<file path="config.mk">
export PLATFORM = asap7
export DESIGN_NAME = display_scan_ctrl_flat
export DESIGN_NICKNAME = d
export VERILOG_FILES = /design/src/rtl/display_scan_ctrl_if.sv /design/src/rtl/display_scan_ctrl.sv /design/src/flat_wrapper.sv
export SDC_FILE = /design/constraint.sdc
export NUM_CORES = 1
export LEC_CHECK = 0
export BUFFER_PORTS_ARGS = -buffer_cell BUFx2_ASAP7_75t_R
export CORE_ASPECT_RATIO = 2
export CORE_UTILIZATION = 42
export CORNER = TC
export DETAILED_ROUTE_END_ITERATION = 6
export GPL_TIMING_DRIVEN = 0
export HOLD_SLACK_MARGIN = 8.0
export SLEW_MARGIN = 10
export SYNTH_ARGS = -nofsm -noshare
export SYNTH_HDL_FRONTEND = slang
export SYNTH_SLANG_ARGS = --single-unit
</file>
<file path="constraint.sdc">
# times in ps, capacitances in fF
create_clock -name clk -period 380 [get_ports clk]
set_input_delay 114 -clock clk [delete_from_list [all_inputs] [get_ports clk]]
set_output_delay 114 -clock clk [all_outputs]
set_load 5 [all_outputs]
</file>
<file path="src/rtl/display_scan_ctrl_if.sv">
// Handshake and display bus for display_scan_ctrl: load request in, busy/ovf status
// and the multiplexed digit_code/an drive out.
interface display_scan_ctrl_if;
    logic [13:0] value;
    logic        load;
    logic        blank_lz;
    logic        busy;
    logic        ovf;
    logic [3:0]  digit_code;
    logic [3:0]  an;

    modport master (output value, load, blank_lz, input busy, ovf, digit_code, an);
    modport slave  (input value, load, blank_lz, output busy, ovf, digit_code, an);
endinterface

</file>
<file path="src/rtl/display_scan_ctrl.sv">
// 4-digit multiplexed display controller: saturating binary->BCD double-dabble
// conversion (one bit per clock), leading-zero blanking and a prescaled digit scan.
module display_scan_ctrl #(
    parameter int REFRESH_DIV = 50000
) (
    input  logic                 clk,
    input  logic                 rst,
    display_scan_ctrl_if.slave   bus
);
    localparam int PW = $clog2(REFRESH_DIV);

    typedef enum logic {IDLE, CONV} state_t;

    state_t          r_state;
    logic [3:0]      r_cnt;
    logic [13:0]     r_bin;
    logic [15:0]     r_bcd;
    logic            r_ovf_cap;
    logic            r_busy;
    logic            r_ovf;
    logic [3:0][3:0] r_dig;
    logic [PW-1:0]   r_pre;
    logic [1:0]      r_scan;

    logic [15:0]     w_adj;
    logic [15:0]     w_shift;
    logic [3:0]      w_blank;
    logic [3:0]      w_code;
    logic [3:0]      w_an;

    // Add-3 correction on every nibble >= 5, then shift in the next binary MSB.
    always_comb begin
        w_adj = r_bcd;
        for (int i = 0; i < 4; i++) begin
            if (r_bcd[4*i +: 4] >= 4'd5)
                w_adj[4*i +: 4] = r_bcd[4*i +: 4] + 4'd3;
        end
        w_shift = {w_adj[14:0], r_bin[13]};
    end

    always_ff @(posedge clk or posedge rst) begin
        if (rst) begin
            r_state   <= IDLE;
            r_cnt     <= 4'd0;
            r_bin     <= 14'd0;
            r_bcd     <= 16'd0;
            r_ovf_cap <= 1'b0;
            r_busy    <= 1'b0;
            r_ovf     <= 1'b0;
            r_dig     <= '0;
        end else begin
            case (r_state)
                IDLE: begin
                    if (bus.load) begin
                        // Saturate at 9999 so an overflow naturally displays 9999.
                        r_bin     <= (bus.value > 14'd9999) ? 14'd9999 : bus.value;
                        r_ovf_cap <= (bus.value > 14'd9999);
                        r_bcd     <= 16'd0;
                        r_cnt     <= 4'd0;
                        r_busy    <= 1'b1;
                        r_state   <= CONV;
                    end
                end
                CONV: begin
                    r_bcd <= w_shift;
                    r_bin <= {r_bin[12:0], 1'b0};
                    r_cnt <= r_cnt + 4'd1;
                    if (r_cnt == 4'd13) begin
                        r_dig   <= w_shift;
                        r_ovf   <= r_ovf_cap;
                        r_busy  <= 1'b0;
                        r_cnt   <= 4'd0;
                        r_state <= IDLE;
                    end
                end
                default: r_state <= IDLE;
            endcase
        end
    end

    always_ff @(posedge clk or posedge rst) begin
        if (rst) begin
            r_pre  <= '0;
            r_scan <= 2'd0;
        end else if (r_pre == PW'(REFRESH_DIV - 1)) begin
            r_pre  <= '0;
            r_scan <= r_scan + 2'd1;
        end else begin
            r_pre  <= r_pre + 1'b1;
        end
    end

    // A digit blanks only when it and every more-significant digit are zero.
    always_comb begin
        w_blank[3] = bus.blank_lz && (r_dig[3] == 4'd0);
        w_blank[2] = w_blank[3] && (r_dig[2] == 4'd0);
        w_blank[1] = w_blank[2] && (r_dig[1] == 4'd0);
        w_blank[0] = 1'b0;
        w_code     = w_blank[r_scan] ? 4'hF : r_dig[r_scan];
        w_an       = ~(4'b0001 << r_scan);
    end

    assign bus.busy       = r_busy;
    assign bus.ovf        = r_ovf;
    assign bus.digit_code = w_code;
    assign bus.an         = w_an;
endmodule
</file>
<file path="src/flat_wrapper.sv">
// flat-port wrapper written by rule: the top's interface ports become plain ports
module display_scan_ctrl_flat 
#(
    parameter int REFRESH_DIV = 50000
)
  (clk, rst, bus_value, bus_load, bus_blank_lz, bus_busy, bus_ovf, bus_digit_code, bus_an);
  display_scan_ctrl_if bus_i ();
  input  logic clk;
  input  logic rst;
  input wire logic [$bits(bus_i.value)-1:0] bus_value;
  input wire logic [$bits(bus_i.load)-1:0] bus_load;
  input wire logic [$bits(bus_i.blank_lz)-1:0] bus_blank_lz;
  output wire logic [$bits(bus_i.busy)-1:0] bus_busy;
  output wire logic [$bits(bus_i.ovf)-1:0] bus_ovf;
  output wire logic [$bits(bus_i.digit_code)-1:0] bus_digit_code;
  output wire logic [$bits(bus_i.an)-1:0] bus_an;
  assign bus_i.value = bus_value;
  assign bus_i.load = bus_load;
  assign bus_i.blank_lz = bus_blank_lz;
  assign bus_busy = bus_i.busy;
  assign bus_ovf = bus_i.ovf;
  assign bus_digit_code = bus_i.digit_code;
  assign bus_an = bus_i.an;
  display_scan_ctrl #(.REFRESH_DIV(REFRESH_DIV)) u_core (.clk(clk), .rst(rst), .bus(bus_i));
endmodule
</file>
# After elaboration in Yosys (flattened, before gate mapping)
# Cells that the tools add are included.
[op_classes]
addsub = 7
magnitude_cmp = 6
eq_ne = 4
shifts = 1
mux = 24
bitwise = 2
n_reduce_logical = 9
[ops]
columns = ["operator", "count"]
rows = [
  ["16-bit 2-to-1 mux", 2],
  ["16-bit case mux with 2 select lines", 1],
  ["14-bit 2-to-1 mux", 2],
  ["4-bit 2-to-1 mux", 7],
  ["14-bit case mux with 2 select lines", 1],
  ["16-bit by 1-bit adder with 16-bit output, second input constant", 1],
  ["16-bit equality test, second input constant", 1],
  ["4-bit by 3-bit >= comparator with 1-bit output, second input constant", 4],
  ["14-bit > comparator, second input constant", 1],
  ["4-bit by 2-bit adder with 4-bit output, second input constant", 3],
  ["4-bit logical NOT", 3],
  ["4-bit binary-select mux with 2-bit select", 1],
  ["4-bit case mux with 2 select lines", 1],
  ["2-bit AND reduction", 3],
  ["1-bit 2-to-1 mux", 5],
  ["4-bit by 1-bit adder with 4-bit output, second input constant", 1],
  ["4-bit equality test, second input constant", 1],
  ["2-bit inequality test, second input constant", 2],
  ["4-bit NOT", 1],
  ["1-bit case mux with 2 select lines", 2],
  ["1-bit by 2-bit << shifter with 4-bit output, first input constant", 1],
  ["3-bit by 2-bit adder with 3-bit output, second input constant", 1],
  ["1-bit logical AND", 3],
  ["2-bit by 3-bit less-than comparator with 1-bit output, second input constant", 1],
  ["4 further kinds", 4],
]
[word_totals]
regBits = 72
inputBits = 18
out_inout_bits = 10

# Depth between registers and ports, before layout
# Gate-level depths: netlist (run 1).
[logic_depth]
ltp_word = 7
depth_mapped = 6
ltp_nobuf = 4

# Worst setup path after synthesis (run 1)
# Ideal clock, no wire load.
[synth_timing]
kind = "input -> output"
start = "input port bus_blank_lz"
end = "output port bus_digit_code[0]"
arrival_ps = 221.0
t_required_ps = 266.0
path_slack_ps = 45.0
stages = 3
n_path_buf = 0
cell_sequence = "AND5x1 -> OA211x2 -> OR3x1"
[synth_via]
elab_chain_cells = 6
[synth_lines]
columns = ["item", "line_no", "source"]
rows = [
  ["from (decl)", "flat_wrapper.sv:12", "input wire logic [$bits(bus_i.blank_lz)-1:0] bus_blank_lz;"],
  ["1-bit logical AND (*)", "display_scan_ctrl.sv:95", "w_blank[3] = bus.blank_lz && (r_dig[3] == 4'd0);"],
  ["1-bit logical AND", "display_scan_ctrl.sv:96", "w_blank[2] = w_blank[3] && (r_dig[2] == 4'd0);"],
  ["1-bit logical AND", "display_scan_ctrl.sv:97", "w_blank[1] = w_blank[2] && (r_dig[1] == 4'd0);"],
  ["1-bit binary-select mux with 2-bit select (*)", "display_scan_ctrl.sv:99", "w_code = w_blank[r_scan] ? 4'hF : r_dig[r_scan];"],
  ["1-bit 2-to-1 mux (implied by the code) (*)", "display_scan_ctrl.sv:99", ""],
  ["4-bit 2-to-1 mux (*)", "display_scan_ctrl.sv:99", ""],
  ["to (decl)", "flat_wrapper.sv:15", "output wire logic [$bits(bus_i.digit_code)-1:0] bus_digit_code;"],
]
# Every way passes the cells marked *; elsewhere a longest branch is shown, timed or not. The select of a mux whose other input is x is not followed.

# Worst setup path in the final report (run 1)
[layout_timing]
start = "register u_core.r_scan[0]"
end = "output port bus_digit_code[0]"
[layout_via]
elab_chain_cells = 3
word_cells_on_any_way = 5
[layout_lines]
columns = ["item", "line_no", "source"]
rows = [
  ["from (decl)", "display_scan_ctrl.sv:23", "logic [1:0] r_scan;"],
  ["from (signal assigned)", "display_scan_ctrl.sv:87", "r_scan <= r_scan + 2'd1;"],
  ["4-bit binary-select mux with 2-bit select / 1-bit binary-select mux with 2-bit select (equally long branches)", "display_scan_ctrl.sv:99", ""],
  ["4-bit 2-to-1 mux (implied by the code) / 1-bit 2-to-1 mux (equally long branches)", "display_scan_ctrl.sv:99", ""],
  ["4-bit 2-to-1 mux (*)", "display_scan_ctrl.sv:99", ""],
]
# Marks and branches as above.

==> results.py, run 1 <==
metrics = {
    "outcome": {
        "status": "finished, violations left",
        "violations": "setup timing",
    },
    "placed_design": {
        "pre_cts_slack_ps": 9.82,
        "hpwl_um": 877,
        "io_buffers": 27,
        "gp_congestion": 0.579,
        "place_area_um2": 65.9,
    },
    "pwr": {
        "p_leak_uw": 0.0481,
        "swShare_pct": 38.7,
        "p_per_area_nw_per_um2": 13500,
        "seq_power_share_pct": 40.6,
        "internal-power_uw": 567,
        "power.share.clock_pct": 16.2,
        "power_switching_uw": 358,
        "ir_drop_mv": 3.06,
        "power_frac_comb_pct": 43.2,
    },
    "grt": {
        "grt_pass1_wl_um": 1850,
        "grt_max_degree": 42,
        "track_usage_pct": 7.83,
        "grt_overflow_total": 0,
        "grt_pass1_vias": 3737,
    },
    "floorplan": {
        "die_x_um": 10.2,
        "dieArea_um2": 189,
        "core-area_um2": 132,
        "io_pins": 28,
        "initial_core_util_pct": 43.0,
        "die_height_um": 18.5,
        "rows": 60,
    },
    "routing": {
        "ant_nets": 0,
        "wl_m2_um": 345,
        "drt_first_pass_iters": 4,
        "drc": 0,
        "wl_m3_um": 695,
        "vias_per_cell": 6.16,
        "drt_iter0_drc": 82,
        "vias": 3825,
        "routed_wl_um": 1130,
        "wire_per_inst_um": 1.82,
        "dr_wl_m4_um": 51,
    },
    "clock_network": {
        "numCtsBuffers": 9,
        "cts_tree": "done",
        "hold_buffers": 0,
        "clk_latency_ps": 63,
        "clk_pin_slew_ps": 23,
        "htree_levels": 3,
        "cts_root_buf": "BUFx4",
        "clock-sinks": 72,
        "clock_path_buffers": 2,
    },
    "yosys": {
        "synthArstFlopShare_pct": 100,
        "synth-seq-area-share_pct": 48.0,
        "yosys-top-cells-area": "DFFASRHQNx1, NAND2x1, OAI21x1, AO21x1, OA211x2",
        "yosysTopAreaCellShare_pct": 48.0,
        "netlist_instances": 382,
        "synth_seq_cells": 72,
        "synth_top_area_cell": "DFFASRHQNx1",
        "synthFlopType": "DFFASRHQNx1",
        "synth.cells.most_frequent": "DFFASRHQNx1, NAND2x1, INVx1",
        "synthMostInstantiatedCell": "DFFASRHQNx1",
        "syn-cell-area_um2": 56.8,
        "ys_types": 28,
        "avgSynthCellArea_um2": 0.149,
        "yosys_warnings": 1,
    },
    "sta": {
        "rsz0062_at_grt": "yes",
        "whs_ps": 54.2,
        "finalSetupViolations": 4,
        "relSlewSlack_pct": 67.0,
        "post-route-min-period_ps": 390,
        "drv_slew": 0,
        "skew_ps": 4.22,
        "fin_tns_setup_ps": -36.8,
        "tightest_slew_ps": 106,
        "max_freq_mhz": 2570,
        "fin_ws_ps": -9.67,
        "hold_viol_final": 0,
        "period_share_pct": 103,
    },
    "critical_path": {
        "worst_setup_path_start_kind": "flop",
        "cp_slowest_stage_delay_ps": 62,
        "cp.required_ps": 266,
        "worstSetupPathType": "reg2out",
        "end_kind": "output port",
        "cp_max_fo": 8,
        "arrival_ps": 276,
        "slowest_stage": "DFFASRHQNx1",
        "cp_cell_sequence": "BUFx6f > INVx5 > AND5x1 > OA211x2 > OR3x1 > BUFx3",
    },
    "job": {
        "drv_cap": 0,
    },
    "cells_and_area": {
        "nets": 515,
        "design_area_um2": 68.4,
        "drive_above_1_share_pct": 29.7,
        "area_growth_pct": 20.3,
        "fillers": 743,
        "final_util_pct": 51.8,
        "antenna_cells": 0,
    },
    "min_path": {
        "hold_class": "reg2reg",
    },
}
-- final timing paths --
check	startpoint	to	slack, ps	cells past startpoint
worst min register to register	u_core.r_bin[12]$_DFFE_PP0P_	u_core.r_bin[13]$_DFFE_PP0P_	54	1
max in group asynchronous	rst	u_core.r_bin[10]$_DFFE_PP0P_	220	3
min in group asynchronous	rst	u_core.r_pre[1]$_DFF_PP0_	68	2
worst max register to register	u_core.r_pre[8]$_DFF_PP0_	u_core.r_scan[0]$_DFFE_PP0P_	108	4
worst min-delay path	u_core.r_bin[12]$_DFFE_PP0P_	u_core.r_bin[13]$_DFFE_PP0P_	54	1
worst max-delay path	u_core.r_scan[0]$_DFFE_PP0P_	bus_digit_code[0]	-10	6
-- cell type report --
type | instances | area (um2) | share of cell area [%]
clock buffers | 11 | 1.33 | 1.94
flip-flops and latches | 72 | 27.3 | 39.9
tie cells | 72 | 3.15 | 4.60
multi-input cells | 252 | 26.3 | 38.5
well taps | 120 | 3.50 | 5.12
repair buffers | 33 | 3.02 | 4.41
plain buffers | 21 | 1.82 | 2.66
clock inverters | 4 | 0.321 | 0.469
inverters | 36 | 1.66 | 2.43
-- metal layers --
| metal | share of wire, % | GRT usage (%) |
|---|---|---|
| M6 | 0 | 0 |
| M2 | 31 | 13.6 |
| M7 | 0 | 0 |
| M4 | 4.5 | 1.91 |
| M3 | 62 | 19.2 |
| M5 | 3.1 | 2.70 |
-- worst max-delay path: cells and delay by family (launching register included) --
family	cells	cell delay [ps]
DFF	1	62
and+or+nand+nor	2	59
buffers and inverters	3	57
AOI/OAI and AO/OA	1	33
-- cell families (layout without fill, tap and decap cells) --
family	after synthesis	after routing	synth area share, %
xor+xnor	14	14	3.95
flops	72	72	48.0
simple gates	122	122	20.1
compound gates	116	116	22.3
other cells	1	72	0.0769
buf+inv	57	105	5.64
-- timing repair --
item / 4_1_cts / 5_1_grt
cloned: 0 / 0
endpoints found under the setup margin: 5 / 4
setup buffers: 5 / 0
resized for setup: 15 / 0
endpoints found under the hold margin: 0 / 0
-- registers in the layout (all words and copies together) (netlist names) --
register	count
u_core.r_cnt	4
u_core.r_ovf_cap	1
u_core.r_dig	16
u_core.bus.ovf	1
u_core.bus.busy	1
u_core.r_state	1
u_core.r_bin	14
u_core.r_pre	16
u_core.r_scan	2
u_core.r_bcd	16
-- power groups by stage --
stage | sequential, uW | combinational [uW] | clock [uW]
6_report | 376 | 400 | 149
5_1_grt | 381 | 421 | 159
4_1_cts | 376 | 402 | 152
3_5_place_dp | 384 | 390 | 0
3_3_place_gp | 382 | 384 | 0
2_1_floorplan | 370 | 340 | 0
-- through the flow --
| stage | cells | total power (uW) |
|---|---|---|
| floorplan | 453 | 710 |
| global placement | 600 | 767 |
| detailed placement | 601 | 773 |
| CTS | 621 | 930 |
| global route | 621 | 961 |
| finish | 621 | 925 |
-- cell usage in the layout (no fill, tap or decap), types with 10 or more instances in the layout --
cell type    instances
DFFASRHQNx1         72
TIEHIx1             72
NAND2x1             42
BUFx2               38
INVx1               34
AO21x1              30
OAI21x1             25
OA21x2              20
OR3x1               19
OA211x2             19
AOI21x1             17
AND2x2              12
OR2x2               10
AND3x1              10
Power figures use the tool's default switching activity.
==> run 2, diff against run 1 <==
- CORE_UTILIZATION: 42 -> 60
- PLACE_DENSITY: not set -> 0.81
==> results.py, run 2 (synthesis gave the netlist of run 1 again) <==
metrics = {
    "outcome": {
        "status": "finished, violations left",
        "violations": "setup timing",
    },
    "routing": {
        "drt_first_pass_iters": 6,
        "routed_wl_um": 1040,
        "vias": 3842,
        "ant_nets": 0,
        "wire_per_inst_um": 1.71,
        "drc": 0,
        "drt_iter0_drc": 54,
        "vias_per_cell": 6.36,
    },
    "clock_network": {
        "clock-sinks": 72,
        "clk_pin_slew_ps": 20,
        "numCtsBuffers": 9,
        "cts_tree": "done",
        "clock_path_buffers": 2,
        "htree_levels": 3,
        "cts_root_buf": "BUFx4",
        "clk_latency_ps": 61,
        "hold_buffers": 0,
    },
    "critical_path": {
        "arrival_ps": 272,
        "end_kind": "output port",
        "cp-startpoint": "u_core.r_scan[1]$_DFFE_PP0P_",
        "r2r_end": "u_core.r_scan[0]$_DFFE_PP0P_",
        "ff2ff_setup_slack_ps": 113,
        "cp.required_ps": 266,
        "cp_max_fo": 5,
        "worstSetupPathType": "reg2out",
        "worst_setup_path_start_kind": "flop",
        "rr_startpoint": "u_core.r_pre[8]$_DFF_PP0_",
        "r2r_cells": 4,
    },
    "pwr": {
        "ir_drop_mv": 2.99,
        "seq_power_share_pct": 41.1,
        "power_frac_comb_pct": 43.8,
        "internal-power_uw": 571,
        "p_per_area_nw_per_um2": 13400,
        "power_switching_uw": 344,
        "p_leak_uw": 0.0485,
        "power.share.clock_pct": 15.1,
        "swShare_pct": 37.6,
    },
    "floorplan": {
        "die_height_um": 15.8,
        "io_pins": 28,
        "dieArea_um2": 140,
        "rows": 50,
        "core-area_um2": 91.9,
        "initial_core_util_pct": 61.9,
        "die_x_um": 8.88,
    },
    "cells_and_area": {
        "antenna_cells": 0,
        "area_growth_pct": 20.1,
        "fillers": 474,
        "top_regs": "u_core.r_bcd: 16 flops, u_core.r_dig: 16 flops, u_core.r_pre: 16 flops",
        "regArea_um2": 27.3,
        "nets": 519,
        "stdcell_count": 604,
        "most-common-layout-cells": "DFFASRHQNx1, TIEHIx1, NAND2x1",
        "multi_input_area_um2": 26.5,
        "drive_above_1_share_pct": 30.6,
    },
    "sta": {
        "period_share_pct": 102,
        "rsz0062_at_grt": "yes",
        "post-route-min-period_ps": 386,
        "finalSetupViolations": 4,
        "tightest_slew_ps": 110,
        "skew_ps": 3.89,
        "relSlewSlack_pct": 65.5,
        "hold_viol_final": 0,
        "drv_slew": 0,
        "whs_ps": 56.2,
        "max_freq_mhz": 2590,
        "fin_ws_ps": -6.13,
    },
    "grt": {
        "grt_pass1_wl_um": 1710,
        "grt_pass1_vias": 3733,
        "grt_overflow_total": 0,
        "grt_max_degree": 27,
        "track_usage_pct": 9.68,
    },
    "placed_design": {
        "hpwl_um": 825,
        "pre_cts_slack_ps": 11.7,
        "io_buffers": 27,
        "dp_cells": 582,
        "gp_congestion": 0.569,
    },
    "min_path": {
        "hold-path-cell-count": 1,
        "hold_end": "u_core.r_bin[12]$_DFFE_PP0P_",
        "hold_class": "reg2reg",
        "min_from": "u_core.r_bin[11]$_DFFE_PP0P_",
    },
    "job": {
        "drv_cap": 0,
    },
}
-- run 2: cell count changes in the layout (fill, tap and decap cells not counted) --
| cell | change |
|---|---|
| AND5x1 | -1 |
| BUFx2 | +3 |
| BUFx10 | -1 |
| BUFx6f | -1 |
| INVx4 | -2 |
| INVx3 | -3 |
| INVx1 | -1 |
| BUFx3 | +4 |
| BUFx24 | -1 |
| BUFx8 | +1 |
| INVx2 | +2 |
| AND5x2 | +1 |
| BUFx16f | +2 |
-- run 2: through the flow --
| stage | setup TNS [ps] | power [uW] | instance area [um2] | utilization, % |
|---|---|---|---|---|
| finish | -21.0 | 914 | 68.3 | 74.3 |
| global route | -52.5 | 946 | 68.3 | 74.3 |
| CTS | -21.4 | 913 | 68.1 | 74.1 |
| detailed placement | 0 | 768 | 65.5 | 71.3 |
| global placement | 0 | 759 | 64.8 | 70.6 |
| floorplan | 0 | 710 | 60.0 | - |
-- run 2: area by class of cell --
type	count	share of cell area (%)
Clock buffer	14	2.22
Tie cell	72	4.61
Multi-Input combinational cell	252	38.8
Inverter	36	2.43
Sequential cell	72	40.0
Timing Repair Buffer	37	5.02
Tap cell	100	4.27
Buffer	21	2.67
-- run 2: worst max-delay path: stages, from the launching register on --
cell and delay [ps]:
DFFASRHQNx1 68, BUFx6f 25, BUFx6f 19, NAND2x1 8, OA211x2 36, OR3x1 30, BUFx3 24
-- run 2: worst max path at each step --
stage                                    to  slack (ps)  cells past startpoint
after floorplan           bus_digit_code[0]          45                      3
after global routing      bus_digit_code[0]         -14                      6
after global placement    bus_digit_code[0]          12                      5
after detailed placement  bus_digit_code[0]          12                      5
after CTS                 bus_digit_code[0]          -7                      6
final                     bus_digit_code[0]          -6                      6
-- run 2: power by group through the flow --
| stage | clock [uW] | sequential (uW) | combinational (uW) |
|---|---|---|---|
| 3_5_place_dp | 0 | 383 | 385 |
| 5_1_grt | 146 | 381 | 418 |
| 3_3_place_gp | 0 | 382 | 377 |
| 6_report | 138 | 376 | 400 |
| 2_1_floorplan | 0 | 370 | 340 |
| 4_1_cts | 139 | 375 | 400 |
-- run 2: metal layers --
layer | track usage, % | vias to the layer above | wire length (um)
M1 | - | 1472 | -
M2 | 16.1 | 2167 | 295
M3 | 24.3 | 177 | 644
M4 | 2.57 | 26 | 67
M5 | 3.26 | 0 | 29
M6 | 0 | 0 | 0
M7 | 0 | - | 0
-- run 2: what timing repair did --
item | CTS | global route
setup buffers | 8 | 0
setup endpoints to repair | 4 | 4
pin swaps | 3 | 3
hold endpoints to repair | 0 | 0
gates resized for setup | 16 | 1
==> run 3, diff against run 2 <==
- PLACE_DENSITY: 0.81 -> 0.91
==> results.py, run 3 (synthesis gave the netlist of run 1 again) <==
metrics = {
    "cells_and_area": {
        "most-common-layout-cells": "DFFASRHQNx1, TIEHIx1, NAND2x1",
        "multi_input_area_um2": 26.3,
        "nets": 519,
        "design_area_um2": 68.5,
        "regArea_um2": 27.3,
        "fillers": 447,
        "drive_above_1_share_pct": 30.4,
        "area_growth_pct": 20.4,
        "top_regs": "u_core.r_bcd: 16 flops, u_core.r_dig: 16 flops, u_core.r_pre: 16 flops",
        "antenna_cells": 0,
    },
    "critical_path": {
        "worstSetupPathType": "reg2out",
        "cp_max_fo": 4,
        "worst_setup_path_start_kind": "flop",
        "cp.required_ps": 266,
        "arrival_ps": 277,
        "end_kind": "output port",
    },
    "clock_network": {
        "clock-sinks": 72,
        "cts_tree": "done",
        "numCtsBuffers": 9,
        "cts_root_buf": "BUFx4",
        "hold_buffers": 0,
        "clk_pin_slew_ps": 23,
        "clk_latency_ps": 63,
        "htree_levels": 3,
        "clock_path_buffers": 2,
    },
    "outcome": {
        "violations": "setup timing",
        "status": "finished, violations left",
    },
    "sta": {
        "finalSetupViolations": 4,
        "rsz0062_at_grt": "yes",
        "drv_slew": 0,
        "hold_viol_final": 0,
        "tightest_slew_ps": 114,
        "max_freq_mhz": 2560,
        "whs_ps": 56.4,
        "period_share_pct": 103,
        "fin_ws_ps": -10.8,
        "skew_ps": 4.49,
        "fin_tns_setup_ps": -37.8,
        "relSlewSlack_pct": 64.2,
        "post-route-min-period_ps": 391,
    },
    "job": {
        "drv_cap": 0,
    },
    "routing": {
        "vias_per_cell": 6.43,
        "ant_nets": 0,
        "routed_wl_um": 1030,
        "drt_iter0_drc": 104,
        "wire_per_inst_um": 1.71,
        "drt_first_pass_iters": 4,
        "drc": 0,
        "vias": 3899,
    },
    "floorplan": {
        "dieArea_um2": 140,
        "core-area_um2": 91.9,
        "rows": 50,
        "die_height_um": 15.8,
        "die_x_um": 8.88,
        "io_pins": 28,
        "initial_core_util_pct": 61.9,
    },
    "min_path": {
        "hold_class": "reg2reg",
    },
    "placed_design": {
        "pre_cts_slack_ps": 11.0,
        "hpwl_um": 810,
        "gp_congestion": 0.548,
        "io_buffers": 27,
        "place_area_um2": 65.5,
    },
    "grt": {
        "grt_overflow_total": 0,
        "grt_pass1_vias": 3798,
        "grt_pass1_wl_um": 1730,
        "track_usage_pct": 9.75,
        "grt_max_degree": 27,
    },
    "pwr": {
        "p_leak_uw": 0.0491,
        "p_per_area_nw_per_um2": 13700,
        "power.total_uw": 935,
        "ir_drop_mv": 3.37,
    },
}
-- run 3: cell types whose count changed in the layout (fill, tap and decap cells not counted) --
cell,before,now
AND5x1,2,3
AND5x2,1,0
BUFx10,1,2
BUFx2,41,40
BUFx8,1,2
INVx1,33,34
INVx2,2,1
INVx3,0,1
-- run 3: final timing paths --
path | to | depth (start not counted) | from | slack (ps)
setup / recovery | bus_digit_code[1] | 5 | u_core.r_scan[1]$_DFFE_PP0P_ | -11
hold / removal | u_core.r_bin[11]$_DFFE_PP0P_ | 1 | u_core.r_bin[10]$_DFFE_PP0P_ | 56
setup reg to reg | u_core.r_pre[14]$_DFF_PP0_ | 5 | u_core.r_pre[0]$_DFF_PP0_ | 114
hold reg to reg | u_core.r_bin[11]$_DFFE_PP0P_ | 1 | u_core.r_bin[10]$_DFFE_PP0P_ | 56
max in group asynchronous | u_core.r_bcd[1]$_DFFE_PP0P_ | 3 | rst | 226
min in group asynchronous | u_core.r_pre[1]$_DFF_PP0_ | 2 | rst | 73
-- run 3: routing by layer --
metal,vias to the layer above,share of wire (%),global-route usage [%],wire length (um)
M2,2190,28,16.8,294
M3,214,62,24.0,637
M7,-,0,0,0
M5,0,2.4,2.84,25
M6,0,0,0,0
M1,1474,-,-,-
M4,21,7.4,3.01,77
-- run 3: worst max-delay path, stage by stage, from the launching register on --
cell         delay, ps
DFFASRHQNx1         67
INVx1               25
AO21x1              26
OA211x2             40
OR3x1               31
BUFx3               24
-- run 3: where the power goes --
part           switching [uW]  internal (uW)  leakage [uW]
sequential               76.1            300        0.0117
combinational             199            199        0.0349
clock                    74.1           88.0       0.00238
-- run 3: final cells by class --
| type | instances | area share, % |
|---|---|---|
| plain buffers | 21 | 2.66 |
| clock buffers | 15 | 2.66 |
| clock inverters | 1 | 0.106 |
| inverters | 36 | 2.41 |
| multi-input cells | 252 | 38.4 |
| flip-flops and latches | 72 | 39.9 |
| well taps | 100 | 4.26 |
| tie cells | 72 | 4.60 |
| repair buffers | 37 | 5.01 |
-- run 3: timing repair --
action | 4_1_cts | 5_1_grt
endpoints found under the setup margin | 5 | 4
pin swaps | 1 | 0
gates resized for setup | 15 | 0
setup buffers | 8 | 0
gates cloned | 0 | 0
-- run 3: per-stage QoR --
| step | instances | utilization [%] |
|---|---|---|
| final | 606 | 74.5 |
| after global routing | 606 | 74.5 |
| after CTS | 606 | 74.5 |
| after detailed placement | 582 | 71.3 |
| after global placement | 580 | 70.6 |
| after floorplan | 453 | - |
